[config.mk]
export PLATFORM = asap7
export DESIGN_NAME = sd_kin_ramp_ctrl
export DESIGN_NICKNAME = d
export VERILOG_FILES = /design/src/rtl/sd_ctrl_pkg.sv /design/src/rtl/sd_kin_slew.sv /design/src/rtl/sd_kin_ramp_ctrl.sv
export SDC_FILE = /design/constraint.sdc
export NUM_CORES = 1
export LEC_CHECK = 0
export BUFFER_PORTS_ARGS = -buffer_cell BUFx2_ASAP7_75t_R
export CORE_MARGIN = 1
export CORE_UTILIZATION = 25
export CORNER = BC
export DETAILED_ROUTE_END_ITERATION = 10
export PLACE_DENSITY_LB_ADDON = 0.08
export SETUP_SLACK_MARGIN = 30.0
export SYNTH_ARGS = -nofsm -noshare
export SYNTH_HDL_FRONTEND = slang
export SYNTH_SLANG_ARGS = --single-unit
export TNS_END_PERCENT = 50
[constraint.sdc]
# times in ps, capacitances in fF
create_clock -name i_clk -period 1339 [get_ports i_clk]
set_input_delay 200.85 -clock i_clk [delete_from_list [all_inputs] [get_ports i_clk]]
set_output_delay 200.85 -clock i_clk [all_outputs]
set_load 5 [all_outputs]
[src/rtl/sd_ctrl_pkg.sv]
// Shared types and constants for the sigma-delta kin ramp controller.
package sd_ctrl_pkg;

  typedef enum logic [2:0] {
    ST_HOLD  = 3'd0,
    ST_IDLE  = 3'd1,
    ST_RAMP  = 3'd2,
    ST_RUN   = 3'd3,
    ST_FAULT = 3'd4
  } sd_state_e;

  localparam logic [2:0] SD_ALL_LOW  = 3'b000;
  localparam logic [2:0] SD_ALL_HIGH = 3'b111;

  localparam int SD_HOLD_CYCLES_DEF = 16;
  localparam int SD_FAULT_LIMIT_DEF = 8;

endpackage

[src/rtl/sd_kin_slew.sv]
// Combinational next-kin step: moves kin by at most step toward target; step of 0 jumps.
module sd_kin_slew #(
  parameter int BITWIDTH = 32
) (
  input  logic [BITWIDTH-1:0] i_kin,
  input  logic [BITWIDTH-1:0] i_target,
  input  logic [BITWIDTH-1:0] i_step,
  output logic [BITWIDTH-1:0] o_kin_nxt,
  output logic                o_done
);

  logic [BITWIDTH:0] w_diff;
  logic [BITWIDTH:0] w_mag;
  logic              w_neg;

  // One extra bit so target - kin cannot wrap across the full signed range.
  assign w_diff = {i_target[BITWIDTH-1], i_target} - {i_kin[BITWIDTH-1], i_kin};
  assign w_neg  = w_diff[BITWIDTH];
  assign w_mag  = w_neg ? (~w_diff + 1'b1) : w_diff;

  assign o_done = (i_step == '0) || (w_mag <= {1'b0, i_step});

  always_comb begin
    o_kin_nxt = i_target;
    if (!o_done) begin
      o_kin_nxt = w_neg ? (i_kin - i_step) : (i_kin + i_step);
    end
  end

endmodule

[src/rtl/sd_kin_ramp_ctrl.sv]
// Startup hold, kin slewing and phase-fault supervision for the sigma-delta array.
// Fault monitor, FAULT state and fault counters are built only with SD_FAULT_MON_EN defined.
module sd_kin_ramp_ctrl
  import sd_ctrl_pkg::*;
#(
  parameter int BITWIDTH    = 32,
  parameter int HOLD_CYCLES = SD_HOLD_CYCLES_DEF,
  parameter int FAULT_LIMIT = SD_FAULT_LIMIT_DEF,
  parameter int CNT_W       = 8
) (
  input  logic                i_clk,
  input  logic                i_reset,
  input  logic                i_cmd_valid,
  output logic                o_cmd_ready,
  input  logic [BITWIDTH-1:0] i_cmd_kin,
  input  logic [BITWIDTH-1:0] i_cmd_step,
  input  logic                i_clear_fault,
  input  logic [2:0]          i_sd_out,
  output logic                o_sd_reset,
  output logic [BITWIDTH-1:0] o_kin,
  output logic                o_busy,
  output logic                o_locked,
  output logic                o_fault,
  output logic [CNT_W-1:0]    o_fault_count
);

  localparam int HW = $clog2(HOLD_CYCLES) + 1;

  sd_state_e           r_state;
  sd_state_e           w_state_nxt;
  logic [HW-1:0]       r_hold_cnt;
  logic [BITWIDTH-1:0] r_target;
  logic [BITWIDTH-1:0] r_step;
  logic [BITWIDTH-1:0] r_kin;
  logic                r_sd_reset;
  logic                r_busy;
  logic                r_locked;
  logic [BITWIDTH-1:0] w_slew_kin;
  logic                w_slew_done;
  logic                w_accept;
  logic                w_trip;
  logic                w_clear;

  sd_kin_slew #(.BITWIDTH(BITWIDTH)) u_slew (
    .i_kin     (r_kin),
    .i_target  (r_target),
    .i_step    (r_step),
    .o_kin_nxt (w_slew_kin),
    .o_done    (w_slew_done)
  );

`ifdef SD_FAULT_MON_EN
  localparam int BW = $clog2(FAULT_LIMIT) + 1;

  logic [BW-1:0]    r_bad_cnt;
  logic             r_fault;
  logic [CNT_W-1:0] r_fault_count;
  logic             w_illegal;

  assign w_illegal = (i_sd_out == SD_ALL_LOW) || (i_sd_out == SD_ALL_HIGH);
  assign w_trip    = (r_state == ST_RUN) && w_illegal && (r_bad_cnt == BW'(FAULT_LIMIT - 1));
  assign w_clear   = i_clear_fault;

  always_ff @(posedge i_clk) begin
    if (!i_reset) begin
      r_bad_cnt     <= '0;
      r_fault       <= 1'b0;
      r_fault_count <= '0;
    end else begin
      // Only an uninterrupted stay in RUN accumulates; any state change restarts the run.
      if ((r_state == ST_RUN) && (w_state_nxt == ST_RUN)) begin
        r_bad_cnt <= w_illegal ? (r_bad_cnt + 1'b1) : '0;
      end else begin
        r_bad_cnt <= '0;
      end
      r_fault <= (w_state_nxt == ST_FAULT);
      if (w_trip && (r_fault_count != {CNT_W{1'b1}})) begin
        r_fault_count <= r_fault_count + 1'b1;
      end
    end
  end

  assign o_fault       = r_fault;
  assign o_fault_count = r_fault_count;
`else
  logic w_unused;

  assign w_trip        = 1'b0;
  assign w_clear       = 1'b0;
  assign w_unused      = &{1'b0, i_clear_fault, i_sd_out};
  assign o_fault       = 1'b0;
  assign o_fault_count = '0;
`endif

  assign o_cmd_ready = ((r_state == ST_IDLE) || (r_state == ST_RUN)) && !w_trip;
  assign w_accept    = i_cmd_valid && o_cmd_ready;

  always_comb begin
    w_state_nxt = r_state;
    case (r_state)
      ST_HOLD:  if (r_hold_cnt == HW'(HOLD_CYCLES - 1)) w_state_nxt = ST_IDLE;
      ST_IDLE:  if (w_accept) w_state_nxt = ST_RAMP;
      ST_RAMP:  if (w_slew_done) w_state_nxt = ST_RUN;
      ST_RUN: begin
        if (w_trip)        w_state_nxt = ST_FAULT;
        else if (w_accept) w_state_nxt = ST_RAMP;
      end
      ST_FAULT: if (w_clear) w_state_nxt = ST_HOLD;
      default:  w_state_nxt = ST_HOLD;
    endcase
  end

  always_ff @(posedge i_clk) begin
    if (!i_reset) begin
      r_state    <= ST_HOLD;
      r_hold_cnt <= '0;
      r_target   <= '0;
      r_step     <= '0;
      r_kin      <= '0;
      r_sd_reset <= 1'b1;
      r_busy     <= 1'b1;
      r_locked   <= 1'b0;
    end else begin
      r_state    <= w_state_nxt;
      r_hold_cnt <= ((r_state == ST_HOLD) && (w_state_nxt == ST_HOLD)) ? (r_hold_cnt + 1'b1) : '0;
      if (w_accept) begin
        r_target <= i_cmd_kin;
        r_step   <= i_cmd_step;
      end
      // kin only survives while ramping or running; a retarget from RUN ramps from the held value.
      if ((w_state_nxt == ST_RAMP) || (w_state_nxt == ST_RUN)) begin
        if (r_state == ST_RAMP) r_kin <= w_slew_kin;
      end else begin
        r_kin <= '0;
      end
      r_sd_reset <= (w_state_nxt == ST_HOLD) || (w_state_nxt == ST_FAULT);
      r_busy     <= (w_state_nxt == ST_HOLD) || (w_state_nxt == ST_RAMP);
      r_locked   <= (w_state_nxt == ST_RUN);
    end
  end

  assign o_sd_reset = r_sd_reset;
  assign o_kin      = r_kin;
  assign o_busy     = r_busy;
  assign o_locked   = r_locked;

endmodule

==> results of run 1 <==
## worst max path at each step
stage / cells after the start / start / slack [ps] / endpoint
global route: 23 / o_kin[11]$_SDFFE_PN0P_ / 405 / o_kin[15]$_SDFFE_PN0P_
global placement: 23 / o_kin[11]$_SDFFE_PN0P_ / 440 / o_kin[15]$_SDFFE_PN0P_
detailed placement: 28 / o_kin[11]$_SDFFE_PN0P_ / 441 / o_kin[31]$_SDFFE_PN0P_
finish: 24 / o_kin[11]$_SDFFE_PN0P_ / 434 / o_kin[15]$_SDFFE_PN0P_
CTS: 28 / o_kin[11]$_SDFFE_PN0P_ / 446 / o_kin[31]$_SDFFE_PN0P_
floorplan: 32 / o_kin[9]$_SDFFE_PN0P_ / 614 / o_kin[30]$_SDFFE_PN0P_
## cell type report
class,instances,area share
clock buffer,9,0.00760
tie,9,0.00190
sequential,107,0.151
clock inverter,7,0.00907
tap,258,0.0363
multi-input combinational,1318,0.732
inverter,112,0.0237
timing repair buffer,110,0.0393
## metrics by stage
step	std cells	utilization	cell area [um^2]
after CTS	1930	0.265	207
after global routing	1930	0.265	207
after detailed placement	1914	0.261	204
final	1930	0.265	207
after floorplan	1676	-	198
after global placement	1914	0.261	204
## cell usage after synthesis (13+ instances only)
master	n	area (um^2)
AND2x2_ASAP7_75t_R	111	9.71
AND3x1_ASAP7_75t_R	88	7.70
AND4x1_ASAP7_75t_R	57	5.82
AND5x1_ASAP7_75t_R	14	1.63
AO21x1_ASAP7_75t_R	138	12.1
AO221x1_ASAP7_75t_R	14	2.04
AO32x1_ASAP7_75t_R	15	1.75
AOI21x1_ASAP7_75t_R	14	1.63
BUFx2_ASAP7_75t_R	115	8.38
DFFHQNx1_ASAP7_75t_R	107	31.2
INVx1_ASAP7_75t_R	111	4.86
MAJx2_ASAP7_75t_R	42	5.51
NAND2x1_ASAP7_75t_R	81	7.09
NAND3x1_ASAP7_75t_R	15	2.41
NOR2x1_ASAP7_75t_R	32	2.80
OA211x2_ASAP7_75t_R	110	12.8
OA21x2_ASAP7_75t_R	77	7.86
OA31x2_ASAP7_75t_R	13	2.84
OAI21x1_ASAP7_75t_R	27	3.15
OR2x2_ASAP7_75t_R	49	4.29
OR3x1_ASAP7_75t_R	83	7.26
OR4x1_ASAP7_75t_R	27	2.76
XNOR2x2_ASAP7_75t_R	160	25.7
XOR2x2_ASAP7_75t_R	51	8.18
## where the power goes
| group | internal [mW] | leakage [nW] | switching, mW |
|---|---|---|---|
| Combinational | 0.00524 | 149 | 0.00590 |
| Sequential | 0.120 | 17.6 | 0.000336 |
| Clock | 0.0366 | 2.16 | 0.0578 |
| Total | 0.162 | 169 | 0.0640 |
## registers in the layout (all words and copies together) (netlist names)
| register | cells |
|---|---|
| r_state | 3 |
| r_step | 32 |
| o_kin | 32 |
| r_target | 32 |
| o_locked | 1 |
| o_sd_reset | 1 |
| r_hold_cnt | 5 |
| o_busy | 1 |
## kinds of logic after synthesis
| family | Yosys count | synth area share |
|---|---|---|
| other | 1 | 0.000221 |
| DFF | 107 | 0.158 |
| AOI/OAI and AO/OA | 467 | 0.279 |
| buffers and inverters | 242 | 0.0755 |
| adders and majority gates | 45 | 0.0310 |
| xor gates and xnor gates | 214 | 0.174 |
| and+or+nand+nor | 592 | 0.283 |
## worst max-delay path: stages, from the launching register on
cell	delay [ps]
DFFHQNx1_ASAP7_75t_R	70
XNOR2x2_ASAP7_75t_R	36
AND4x1_ASAP7_75t_R	35
OA211x2_ASAP7_75t_R	24
OA21x2_ASAP7_75t_R	18
OA31x2_ASAP7_75t_R	22
AO211x2_ASAP7_75t_R	26
AO21x1_ASAP7_75t_R	24
MAJx2_ASAP7_75t_R	21
MAJx2_ASAP7_75t_R	19
FAx1_ASAP7_75t_R	13
BUFx3_ASAP7_75t_R	41
BUFx3_ASAP7_75t_R	54
OA211x2_ASAP7_75t_R	59
AO21x1_ASAP7_75t_R	17
OR3x1_ASAP7_75t_R	29
AOI21x1_ASAP7_75t_R	19
AND4x1_ASAP7_75t_R	27
XOR2x2_ASAP7_75t_R	32
XNOR2x2_ASAP7_75t_R	26
OR5x1_ASAP7_75t_R	32
OA211x2_ASAP7_75t_R	38
NOR2x1_ASAP7_75t_R	88
AND4x1_ASAP7_75t_R	42
OR3x2_ASAP7_75t_R	14
## cells in the final DEF, fill, tap and decap left out, drive strengths merged, types with 15 or more instances in the layout
| master | instances |
|---|---|
| AND3 | 88 |
| BUF | 119 |
| OA21 | 77 |
| AO32 | 15 |
| NAND2 | 81 |
| XOR2 | 51 |
| OAI21 | 27 |
| NOR2 | 32 |
| OA211 | 110 |
| INV | 114 |
| MAJ | 42 |
| NAND3 | 15 |
| AND4 | 57 |
| OR4 | 27 |
| OR3 | 93 |
| AND2 | 111 |
| DFFHQN | 107 |
| XNOR2 | 163 |
| OR2 | 50 |
| AO21 | 138 |
## layer usage
metal  track usage  wire length [um]
M6               0                 0
M2           0.199              2830
M4          0.0159               296
M5          0.0124               101
M3           0.165              2970
M7               0                 0
==> flow_results.org, run 1 <==
** Worst hold path
- The worst hold path begins at r_hold_cnt[3]$_SDFF_PN0_.
- The worst hold path was traced through 2 stages.
- The min-delay analysis places its worst path in the category reg -> reg.
- Worst Hold End :: r_hold_cnt[3]$_SDFF_PN0_

** Layout
- Count of antenna diodes in the layout :: 0
- In the final layout, the share of cells above drive strength 1 is 0.467.
- Count of nets after finishing :: 1741
- Combined area of the multi-input logic cells :: 152 um^2
- Layout area overhead :: 4.81%
- The layout has 3695 filler cells.
- The sequential cells in the finished layout cover a total of 31.2 um^2.

** Logic synthesis
- The mapped netlist covers 198 um^2.
- The share of the Yosys chip area taken by registers is 0.158.
- Leading register cell type out of synthesis :: DFFHQNx1_ASAP7_75t_R
- In this run, synthesis produced a sequential element count of 107.
- Synth Instances :: 1668
- Synth async-reset ratio :: 0
- Number of distinct library cells after synthesis :: 48
- For this run, the number of Yosys warnings is 1.
- The average instance in the mapped netlist occupies 0.119 um^2.

** Timing
- Hold timing on the final database bottoms out at a slack of 45.5 ps.
- Max-slew violations :: 0
- Dividing the final minimum period by the clock period gives 0.676.
- Post-layout min period :: 905 ps
- RSZ-0062 raised after global routing :: no
- Clock Skew :: 4.17 ps
- For the pin with the worst max-slew slack, the measured transition is 210 ps.
- Endpoints failing hold :: 0
- Worst slew slack as a fraction of its limit :: 0.344
- Setup violations remaining at the end of the flow were counted as 0.
- In the post-route analysis, the smallest setup slack over all paths is 434 ps.
- Highest achievable clock rate :: 1110 MHz
- Setup TNS :: 0 ps

** Power
- For this design the static power due to leakage is 169 nW.
- VDD IR-drop max :: 0.559 mV
- Power Total :: 226 uW
- In this run the power density over the cells is 1090 mW/mm^2.

** Critical path
- Worst-case register-to-register setup slack :: 434 ps
- STA puts the critical path data required time at 1379 ps.
- Type of destination of the critical path :: register
- The setup path with the least slack is of type reg -> reg.
- Beginning of the worst register-to-register path :: o_kin[11]$_SDFFE_PN0P_
- Along the worst path, the maximum fanout reaches 54.
- Critical path launch point type :: register
- Path depth of the worst reg2reg path :: 24
- Endpoint of the most critical register-to-register path :: o_kin[15]$_SDFFE_PN0P_
- Data arrival time of the worst path :: 945 ps

** Floorplanning
- Die Span X :: 30.1 um
- The die covers 908 um^2.
- Area of the core :: 781 um^2
- The die is 30.1 um tall.
- Initial Utilization :: 0.253
- Standard-cell row count :: 103
- Top-Level Pins :: 116

** GRT
- All-layer global routing usage :: 0.0810
- Global routing finished with a remaining overflow of 0.
- The via count of the first global-routing pass came to 14132.
- Wire length of the first global-routing pass :: 8850 um
- Entering global routing, the biggest net connects 71 pins.

** Route
- Number of optimization iterations in the first detailed-route pass :: 4
- # DRC :: 0
- Post-DR vias/cell :: 8.07
- Dividing the detail-routed wire length by the instance count gives 3.21 um.
- Starting DRT DRC Count :: 283
- Summing over every cut layer, the via total after detailed routing is 15572.
- For this block, the routed nets add up to 6200 um of wire.
- The count of nets left with antenna violations once routing finished came out at 0.

** Outcome
- Outcome :: completed

** CTS
- Clock latency on the worst-skew pair, taken at its later pin, is 49 ps.
- The number of gates resized after CTS was 0.
- The root buffer cell chosen for the clock tree is BUFx8_ASAP7_75t_R.
- The H-tree generated during clock tree synthesis spans 3 levels.
- Clock buffer count from CTS :: 9
- TritonCTS built the clock tree.
- The clock drives 107 sinks.
- Buffers inserted to repair hold after CTS numbered 0.
- CTS clk-pin slew, worst paths :: 19 ps
- Setup fix buffers added after clock tree synthesis :: 0
- The clock passes through at most 2 buffers.

** Placed design
- The count of buffers added on input and output ports is 102.
- At the end of routability-driven placement, the weighted congestion stood at 0.557.
- Post-Place Setup Slack :: 441 ps
- Half-perimeter wire length of the detailed placement result :: 4750 um

** Job
- # Max-Cap Violations :: 0
(Power assumes the default switching activity.)
==> inputs of run 2 (changes only) <==
==> constraint.sdc (replaced) <==
# times in ps, capacitances in fF
create_clock -name i_clk -period 810 [get_ports i_clk]
set_input_delay 121.5 -clock i_clk [delete_from_list [all_inputs] [get_ports i_clk]]
set_output_delay 121.5 -clock i_clk [all_outputs]
set_load 5 [all_outputs]
==> run 2 against run 1 <==
Worst setup slack got worse by 390 ps. Non-clock buffer count increased by 27. Flip-flop and latch count unchanged.
==> flow_results.org, run 2 (same netlist as run 1, synthesis figures left out) <==
** Timing
- The number of max-slew violations in the final report is 0.
- Worst slew slack as a fraction of its limit :: 0.341
- Summed over all failing endpoints, the final setup total negative slack is 0 ps.
- Of the available clock period, the critical path in the final layout requires 0.940.
- Subtracting the final worst setup slack from the clock period gives 762 ps.
- Final setup violation count :: 0
- Setup repair after global routing left no endpoint under its margin.
- Clock Skew :: 6.19 ps
- Highest achievable clock rate :: 1310 MHz
- Worst Tran Pin Value :: 211 ps
- The final-report hold violation count came to 0.

** Floorplanning
- Top-Level Pins :: 116
- After floorplanning, the core was sized to cover 781 um^2.
- Die boundary height :: 30.1 um
- The initial utilization of the core area, before any placement, comes to 0.253.
- The floorplan has 103 rows.
- Die Span X :: 30.1 um
- Die Outline Area :: 908 um^2

** Route
- In the routed layout, each cell is associated on average with a via count of 8.12.
- The routed design has 6410 um of wire.
- # DRC :: 0
- M2 routed wirelength after detailed routing :: 2950 um
- Before antenna repair, the detailed router went through 4 iterations.
- The detailed router placed 15891 vias in this run.
- The detail route stage leaves a number of antenna-violating nets equal to 0.
- Highest layer used for signal routing :: M5
- The routed design uses 3090 um of M3 wire.
- Mean routed wirelength per cell :: 3.27 um
- Wire segments on M4 add up to 286 um in the final route.
- Starting DRT DRC Count :: 291

** GRT
- All-layer global routing usage :: 0.0837
- The via count of the first global-routing pass is 14131.
- Entering global routing, the biggest net connects 71 pins.
- For this run the aggregate overflow at the end of global routing stands at 0.
- Wire length of the first global-routing pass :: 9090 um

** Placed design
- Summed over all nets, the half-perimeter wirelength after detailed placement is 4940 um.
- Input and output buffers added on the ports amount to 102.
- Counting tap cells, the placed design contains a total of 1941 instances.
- Placer congestion estimate :: 0.587
- In this run the cell area measured after placement is 206 um^2.

** Power
- Power comes to 391 uW.
- The worst-case IR drop observed on VDD is 0.889 mV.
- For this design the static power due to leakage is 174 nW.
- Power spread over the standard cell area amounts to 1860 mW/mm^2.

** Critical path
- Worst-case register-to-register setup slack :: 48 ps
- Category of the most critical setup path :: reg -> reg
- The worst setup path is launched from a register.
- Critical-path top delay cell :: DFFHQNx1_ASAP7_75t_R
- STA classifies the critical path endpoint as a register.
- In this design, the stage delay of the slowest critical-path cell is 50 ps.
- Endpoint of the most critical register-to-register path :: o_kin[31]$_SDFFE_PN0P_
- Required time at the worst-slack endpoint :: 858 ps
- Worst Path Max Fanout :: 35
- Beginning of the worst register-to-register path :: r_target[10]$_SDFFE_PN0P_
- Data arrival time of the worst path :: 810 ps
- Measured in cells, the most critical reg-to-reg path has a length of 27.

** CTS
- The number of gates resized after CTS was 0.
- H-tree levels :: 3
- CTS clk-pin slew, worst paths :: 21 ps
- Clock latency of the later-clocked register in the worst-skew pair :: 50 ps
- Counting every sink on the clock net gives 107.
- Clock buffer count from CTS :: 9
- Buffers inserted to repair hold after CTS numbered 0.
- The clock passes through at most 2 buffers.
- The tree is rooted in a BUFx8_ASAP7_75t_R.
- Setup fix buffers added after clock tree synthesis :: 0
- TritonCTS clock tree :: done

** Worst hold path
- In this run the worst hold path is classified as reg -> reg.
- Along the worst hold path, the cell count comes to 2.
- Worst Hold Launch :: r_hold_cnt[3]$_SDFF_PN0_
- The worst hold path terminates at r_hold_cnt[3]$_SDFF_PN0_.

** Outcome
- Outcome :: completed

** Layout
- Area of all placed cells without fillers :: 210 um^2
- The repair_antennas step left the layout with diodes totalling 0.
- Commonest cells after routing, fill and taps aside :: XNOR2x2_ASAP7_75t_R (160), AO21x1_ASAP7_75t_R (138), INVx1_ASAP7_75t_R (111), AND2x2_ASAP7_75t_R (111), OA211x2_ASAP7_75t_R (110)
- The layout has 3668 filler cells.
- From synthesis to final layout, the design area changed by 6.20%.
- For this run, the number of standard cells in the final layout without fillers is 1957.
- The library cell used most frequently in the layout, excluding fill and tap cells, is XNOR2x2_ASAP7_75t_R.
- Share of final-layout standard cells stronger than drive strength 1 :: 0.476
- Count of nets after finishing :: 1768

** Job
- Max-cap violations in this run came to 0.
run 2: changes by cell type in the layout (fill, tap and decap cells not counted):
| cell | previous run | this run |
|---|---|---|
| CKINVDCx8_ASAP7_75t_R | 1 | 2 |
| DFFHQNx2_ASAP7_75t_R | 0 | 1 |
| CKINVDCx5p33_ASAP7_75t_R | 2 | 0 |
| BUFx24_ASAP7_75t_R | 0 | 1 |
| BUFx3_ASAP7_75t_R | 8 | 30 |
| DFFHQNx1_ASAP7_75t_R | 107 | 106 |
| BUFx4f_ASAP7_75t_R | 0 | 1 |
| BUFx6f_ASAP7_75t_R | 0 | 4 |
run 2: worst max-delay path by stage:
stage | from | end | cells after the start
after floorplan | o_kin[9]$_SDFFE_PN0P_ | o_kin[30]$_SDFFE_PN0P_ | 32
after global placement | o_kin[4]$_SDFFE_PN0P_ | o_kin[31]$_SDFFE_PN0P_ | 27
after detailed placement | o_kin[4]$_SDFFE_PN0P_ | o_kin[31]$_SDFFE_PN0P_ | 27
after CTS | o_kin[4]$_SDFFE_PN0P_ | o_kin[30]$_SDFFE_PN0P_ | 27
after global routing | r_target[10]$_SDFFE_PN0P_ | o_kin[31]$_SDFFE_PN0P_ | 28
final | r_target[10]$_SDFFE_PN0P_ | o_kin[31]$_SDFFE_PN0P_ | 27
run 2: cell type report:
cell class / instances / area, um^2 / area share
multi-input combinational: 1318 / 152 / 0.722
sequential: 107 / 31.2 / 0.149
timing repair buffer: 137 / 10.8 / 0.0512
tap: 258 / 7.52 / 0.0358
inverter: 112 / 4.91 / 0.0234
clock buffer: 10 / 2.01 / 0.00958
clock inverter: 6 / 1.56 / 0.00743
tie: 9 / 0.394 / 0.00187
run 2: stage by stage:
| step | worst slack (ps) | utilization | hold slack (ps) |
|---|---|---|---|
| floorplan | 84.5 | - | 43.9 |
| global placement | 46.4 | 0.264 | 45.0 |
| detailed placement | 43.5 | 0.264 | 45.0 |
| CTS | 47.5 | 0.269 | 46.1 |
| global route | 30.5 | 0.269 | 47.9 |
| finish | 48.4 | 0.269 | 45.9 |
run 2: report_power, final:
group	internal [mW]	leakage (nW)	switching (mW)
logic	0.00868	154	0.00969
clock network	0.0761	2.57	0.0977
registers	0.198	17.6	0.000555
run 2: worst max-delay path: cells and delay by family (launching register included):
kind                     cells  cell delay, ps
AND/OR/NAND/NOR              5             110
buffers and inverters        1              33
XOR/XNOR                     2              66
adder cells (fa/ha/maj)      5             133
flip-flops                   1              50
AO/OA/AOI/OAI               14             331
run 2: per-layer routing:
| layer | vias up | track usage |
|---|---|---|
| M1 | 6019 | - |
| M2 | 9201 | 0.209 |
| M3 | 591 | 0.170 |
| M4 | 80 | 0.0150 |
| M5 | 0 | 0.0109 |
| M6 | 0 | 0 |
| M7 | - | 0 |
==> inputs of run 3 (changes only) <==
==> constraint.sdc (replaced) <==
# times in ps, capacitances in fF
create_clock -name i_clk -period 870 [get_ports i_clk]
set_input_delay 130.5 -clock i_clk [delete_from_list [all_inputs] [get_ports i_clk]]
set_output_delay 130.5 -clock i_clk [all_outputs]
set_load 5 [all_outputs]
==> run 3 against run 2 <==
Sequential share of layout area increased by 0.082 points. Register-to-register slack better by 40 ps. Wire length shrank 0.31%. Non-clock buffer count is 10 lower. Via count up 0.10%. Critical path type unchanged. Highest routed layer unchanged.
==> flow_results.org, run 3 (same netlist as run 1, synthesis figures left out) <==
** Timing
- Setup violations remaining at the end of the flow were counted as 0.
- The clock arrives with 5.40 ps of skew.
- Adding up every negative setup slack in the final design gives 0 ps.
- On the final layout, the worst hold slack is 45.8 ps.
- Across all setup checks in the final design, the least slack found is 87.9 ps.
- The worst pin sits at a relative slew slack of 0.376.
- The final-report hold violation count was 0.
- Period Utilization, post-route :: 0.899
- After layout, the minimum clock period comes to 782 ps.
- Setup repair after global routing left no endpoint under its margin.
- For the pin with the worst max-slew slack, the measured transition is 200 ps.
- The number of max-slew violations in the final report is 0.
- Based on the critical path, the design can be clocked at up to 1280 MHz.

** Route
- Summed over all nets, wire length on M3 after detailed routing comes to 2970 um.
- The first detailed-routing pass took 4 iterations.
- # DRC :: 0
- Dividing the detail-routed wire length by the instance count gives 3.28 um.
- For this block, the initial DRC count from the detailed router was 328.
- Post-DR vias/cell :: 8.17
- Antenna-violating nets left :: 0
- WL final :: 6390 um
- For this block, wires on M2 add up to 3010 um.
- Wire length on M4 :: 299 um
- The detailed router placed 15907 vias in this run.

** CTS
- Maximum clock path buffer count :: 2
- Post-CTS timing repair inserted 0 buffers for setup.
- At the later pin of the worst-skew pair, clock insertion delay measures 51 ps.
- Clock-pin slew was measured on the worst setup and hold paths at 22 ps.
- Post-cts repair resize count :: 0
- Hold-fix buffer count after cts :: 0
- H-tree levels :: 3
- Sinks on the clock net :: 107
- The root buffer cell chosen for the clock tree is BUFx8_ASAP7_75t_R.
- TritonCTS built the clock tree.
- Buffers inserted during clock tree synthesis total 9.

** Placed design
- OpenSTA, run right after detailed placement, puts the worst setup slack at 82.3 ps.
- Half-perimeter wire length of the detailed placement result :: 4920 um
- # port buffers :: 102
- Placer congestion estimate :: 0.568
- Placed cell area :: 205 um^2

** Floorplanning
- The total area inside the core boundary comes to 781 um^2.
- Top-Level Pins :: 116
- The die covers 908 um^2.
- Standard-cell row count :: 103
- The floorplan step set the die height to 30.1 um.
- For this configuration, the core starts out at a cell density of 0.253.
- In this run the horizontal extent of the chip is 30.1 um.

** Layout
- Final core utilization :: 0.267
- Relative to the synthesized area, the layout overhead comes to 5.57%.
- Share of final-layout standard cells stronger than drive strength 1 :: 0.472
- Commonest cells after routing, fill and taps aside :: XNOR2x2_ASAP7_75t_R (160), AO21x1_ASAP7_75t_R (138), INVx1_ASAP7_75t_R (111), AND2x2_ASAP7_75t_R (111), OA211x2_ASAP7_75t_R (110)
- Most common library cell in the layout ignoring fill and taps :: XNOR2x2_ASAP7_75t_R
- Area of all placed cells without fillers :: 209 um^2
- The number of antenna diodes in the final layout is 0.
- The net count of the finished layout is 1758.

** GRT
- The total overflow left after global routing is 0.
- Pin count of the biggest net entering global routing :: 71
- The via count of the first global-routing pass came to 13893.
- All-layer global routing usage :: 0.0828
- The first global-routing pass estimated 9000 um of wire.

** Power
- The analysis attributes to cell leakage a power of 172 nW.
- In this run the power density over the cells is 1700 mW/mm^2.
- The worst-case IR drop observed on VDD is 0.801 mV.

** Critical path
- Data arrival time of the worst path :: 833 ps
- Category of the most critical setup path :: reg -> reg
- Path depth of the worst reg2reg path :: 27
- STA puts the critical path data required time at 921 ps.
- Worst-case register-to-register setup slack :: 88 ps
- The worst setup path is launched from a register.
- Type of destination of the critical path :: register
- In this run the worst path has a maximum fanout of 25.

** Worst hold path
- The path class of the tightest hold or removal check is reg -> reg.
- Cell depth of the worst min-delay path :: 2

** Job
- Max-cap violations in this run came to 0.

** Outcome
- Outcome :: completed
==> run 3: worst max-delay path, stage by stage (launching register included) <==
cell and delay (ps):
DFFHQNx1_ASAP7_75t_R 64, XNOR2x2_ASAP7_75t_R 37, AND4x1_ASAP7_75t_R 26, OA211x2_ASAP7_75t_R 31, OA21x2_ASAP7_75t_R 15, OA31x2_ASAP7_75t_R 19, AO211x2_ASAP7_75t_R 24, AO21x1_ASAP7_75t_R 27
MAJx2_ASAP7_75t_R 24, MAJx2_ASAP7_75t_R 21, FAx1_ASAP7_75t_R 49, BUFx6f_ASAP7_75t_R 32, AO31x2_ASAP7_75t_R 28, XOR2x2_ASAP7_75t_R 31, XNOR2x2_ASAP7_75t_R 34, OR3x1_ASAP7_75t_R 24
AO211x2_ASAP7_75t_R 18, AO21x1_ASAP7_75t_R 19, AO21x1_ASAP7_75t_R 19, OA211x2_ASAP7_75t_R 29, MAJx2_ASAP7_75t_R 24, MAJx2_ASAP7_75t_R 25, OA211x2_ASAP7_75t_R 26, OA21x2_ASAP7_75t_R 22
OR4x1_ASAP7_75t_R 32, AND3x1_ASAP7_75t_R 15, OR3x1_ASAP7_75t_R 20, AO32x1_ASAP7_75t_R 23
==> run 3: worst paths after layout <==
path | from | to
max | o_kin[9]$_SDFFE_PN0P_ | o_kin[31]$_SDFFE_PN0P_
min | r_hold_cnt[3]$_SDFF_PN0_ | r_hold_cnt[3]$_SDFF_PN0_
max reg2reg | o_kin[9]$_SDFFE_PN0P_ | o_kin[31]$_SDFFE_PN0P_
min reg2reg | r_hold_cnt[3]$_SDFF_PN0_ | r_hold_cnt[3]$_SDFF_PN0_
==> run 3: final cells by class <==
| class | instances | area, um^2 |
|---|---|---|
| tap | 258 | 7.52 |
| multi-input combinational | 1318 | 152 |
| sequential | 107 | 31.2 |
| timing repair buffer | 127 | 9.74 |
| clock buffer | 9 | 1.57 |
| inverter | 112 | 4.91 |
| fill | 3685 | 572 |
| tie | 9 | 0.394 |
| clock inverter | 7 | 1.78 |
==> run 3: per-stage QoR <==
step           std cells  power [mW]
3_3_place_gp        1931       0.210
5_1_grt             1947       0.366
4_1_cts             1947       0.360
6_report            1947       0.356
2_1_floorplan       1676       0.203
3_5_place_dp        1931       0.210
==> run 3: routing by layer <==
| metal | vias up | track usage | part of all wire |
|---|---|---|---|
| M1 | 5999 | - | - |
| M2 | 9184 | 0.211 | 0.47 |
| M3 | 631 | 0.161 | 0.46 |
| M4 | 93 | 0.0144 | 0.047 |
| M5 | 0 | 0.0147 | 0.018 |
| M6 | 0 | 0 | 0 |
| M7 | - | 0 | 0 |
==> run 3: power by group <==
part           switching, mW  internal (mW)  total, mW
Sequential          0.000524          0.185      0.185
Combinational        0.00895        0.00786     0.0170
Clock                 0.0962         0.0575      0.154
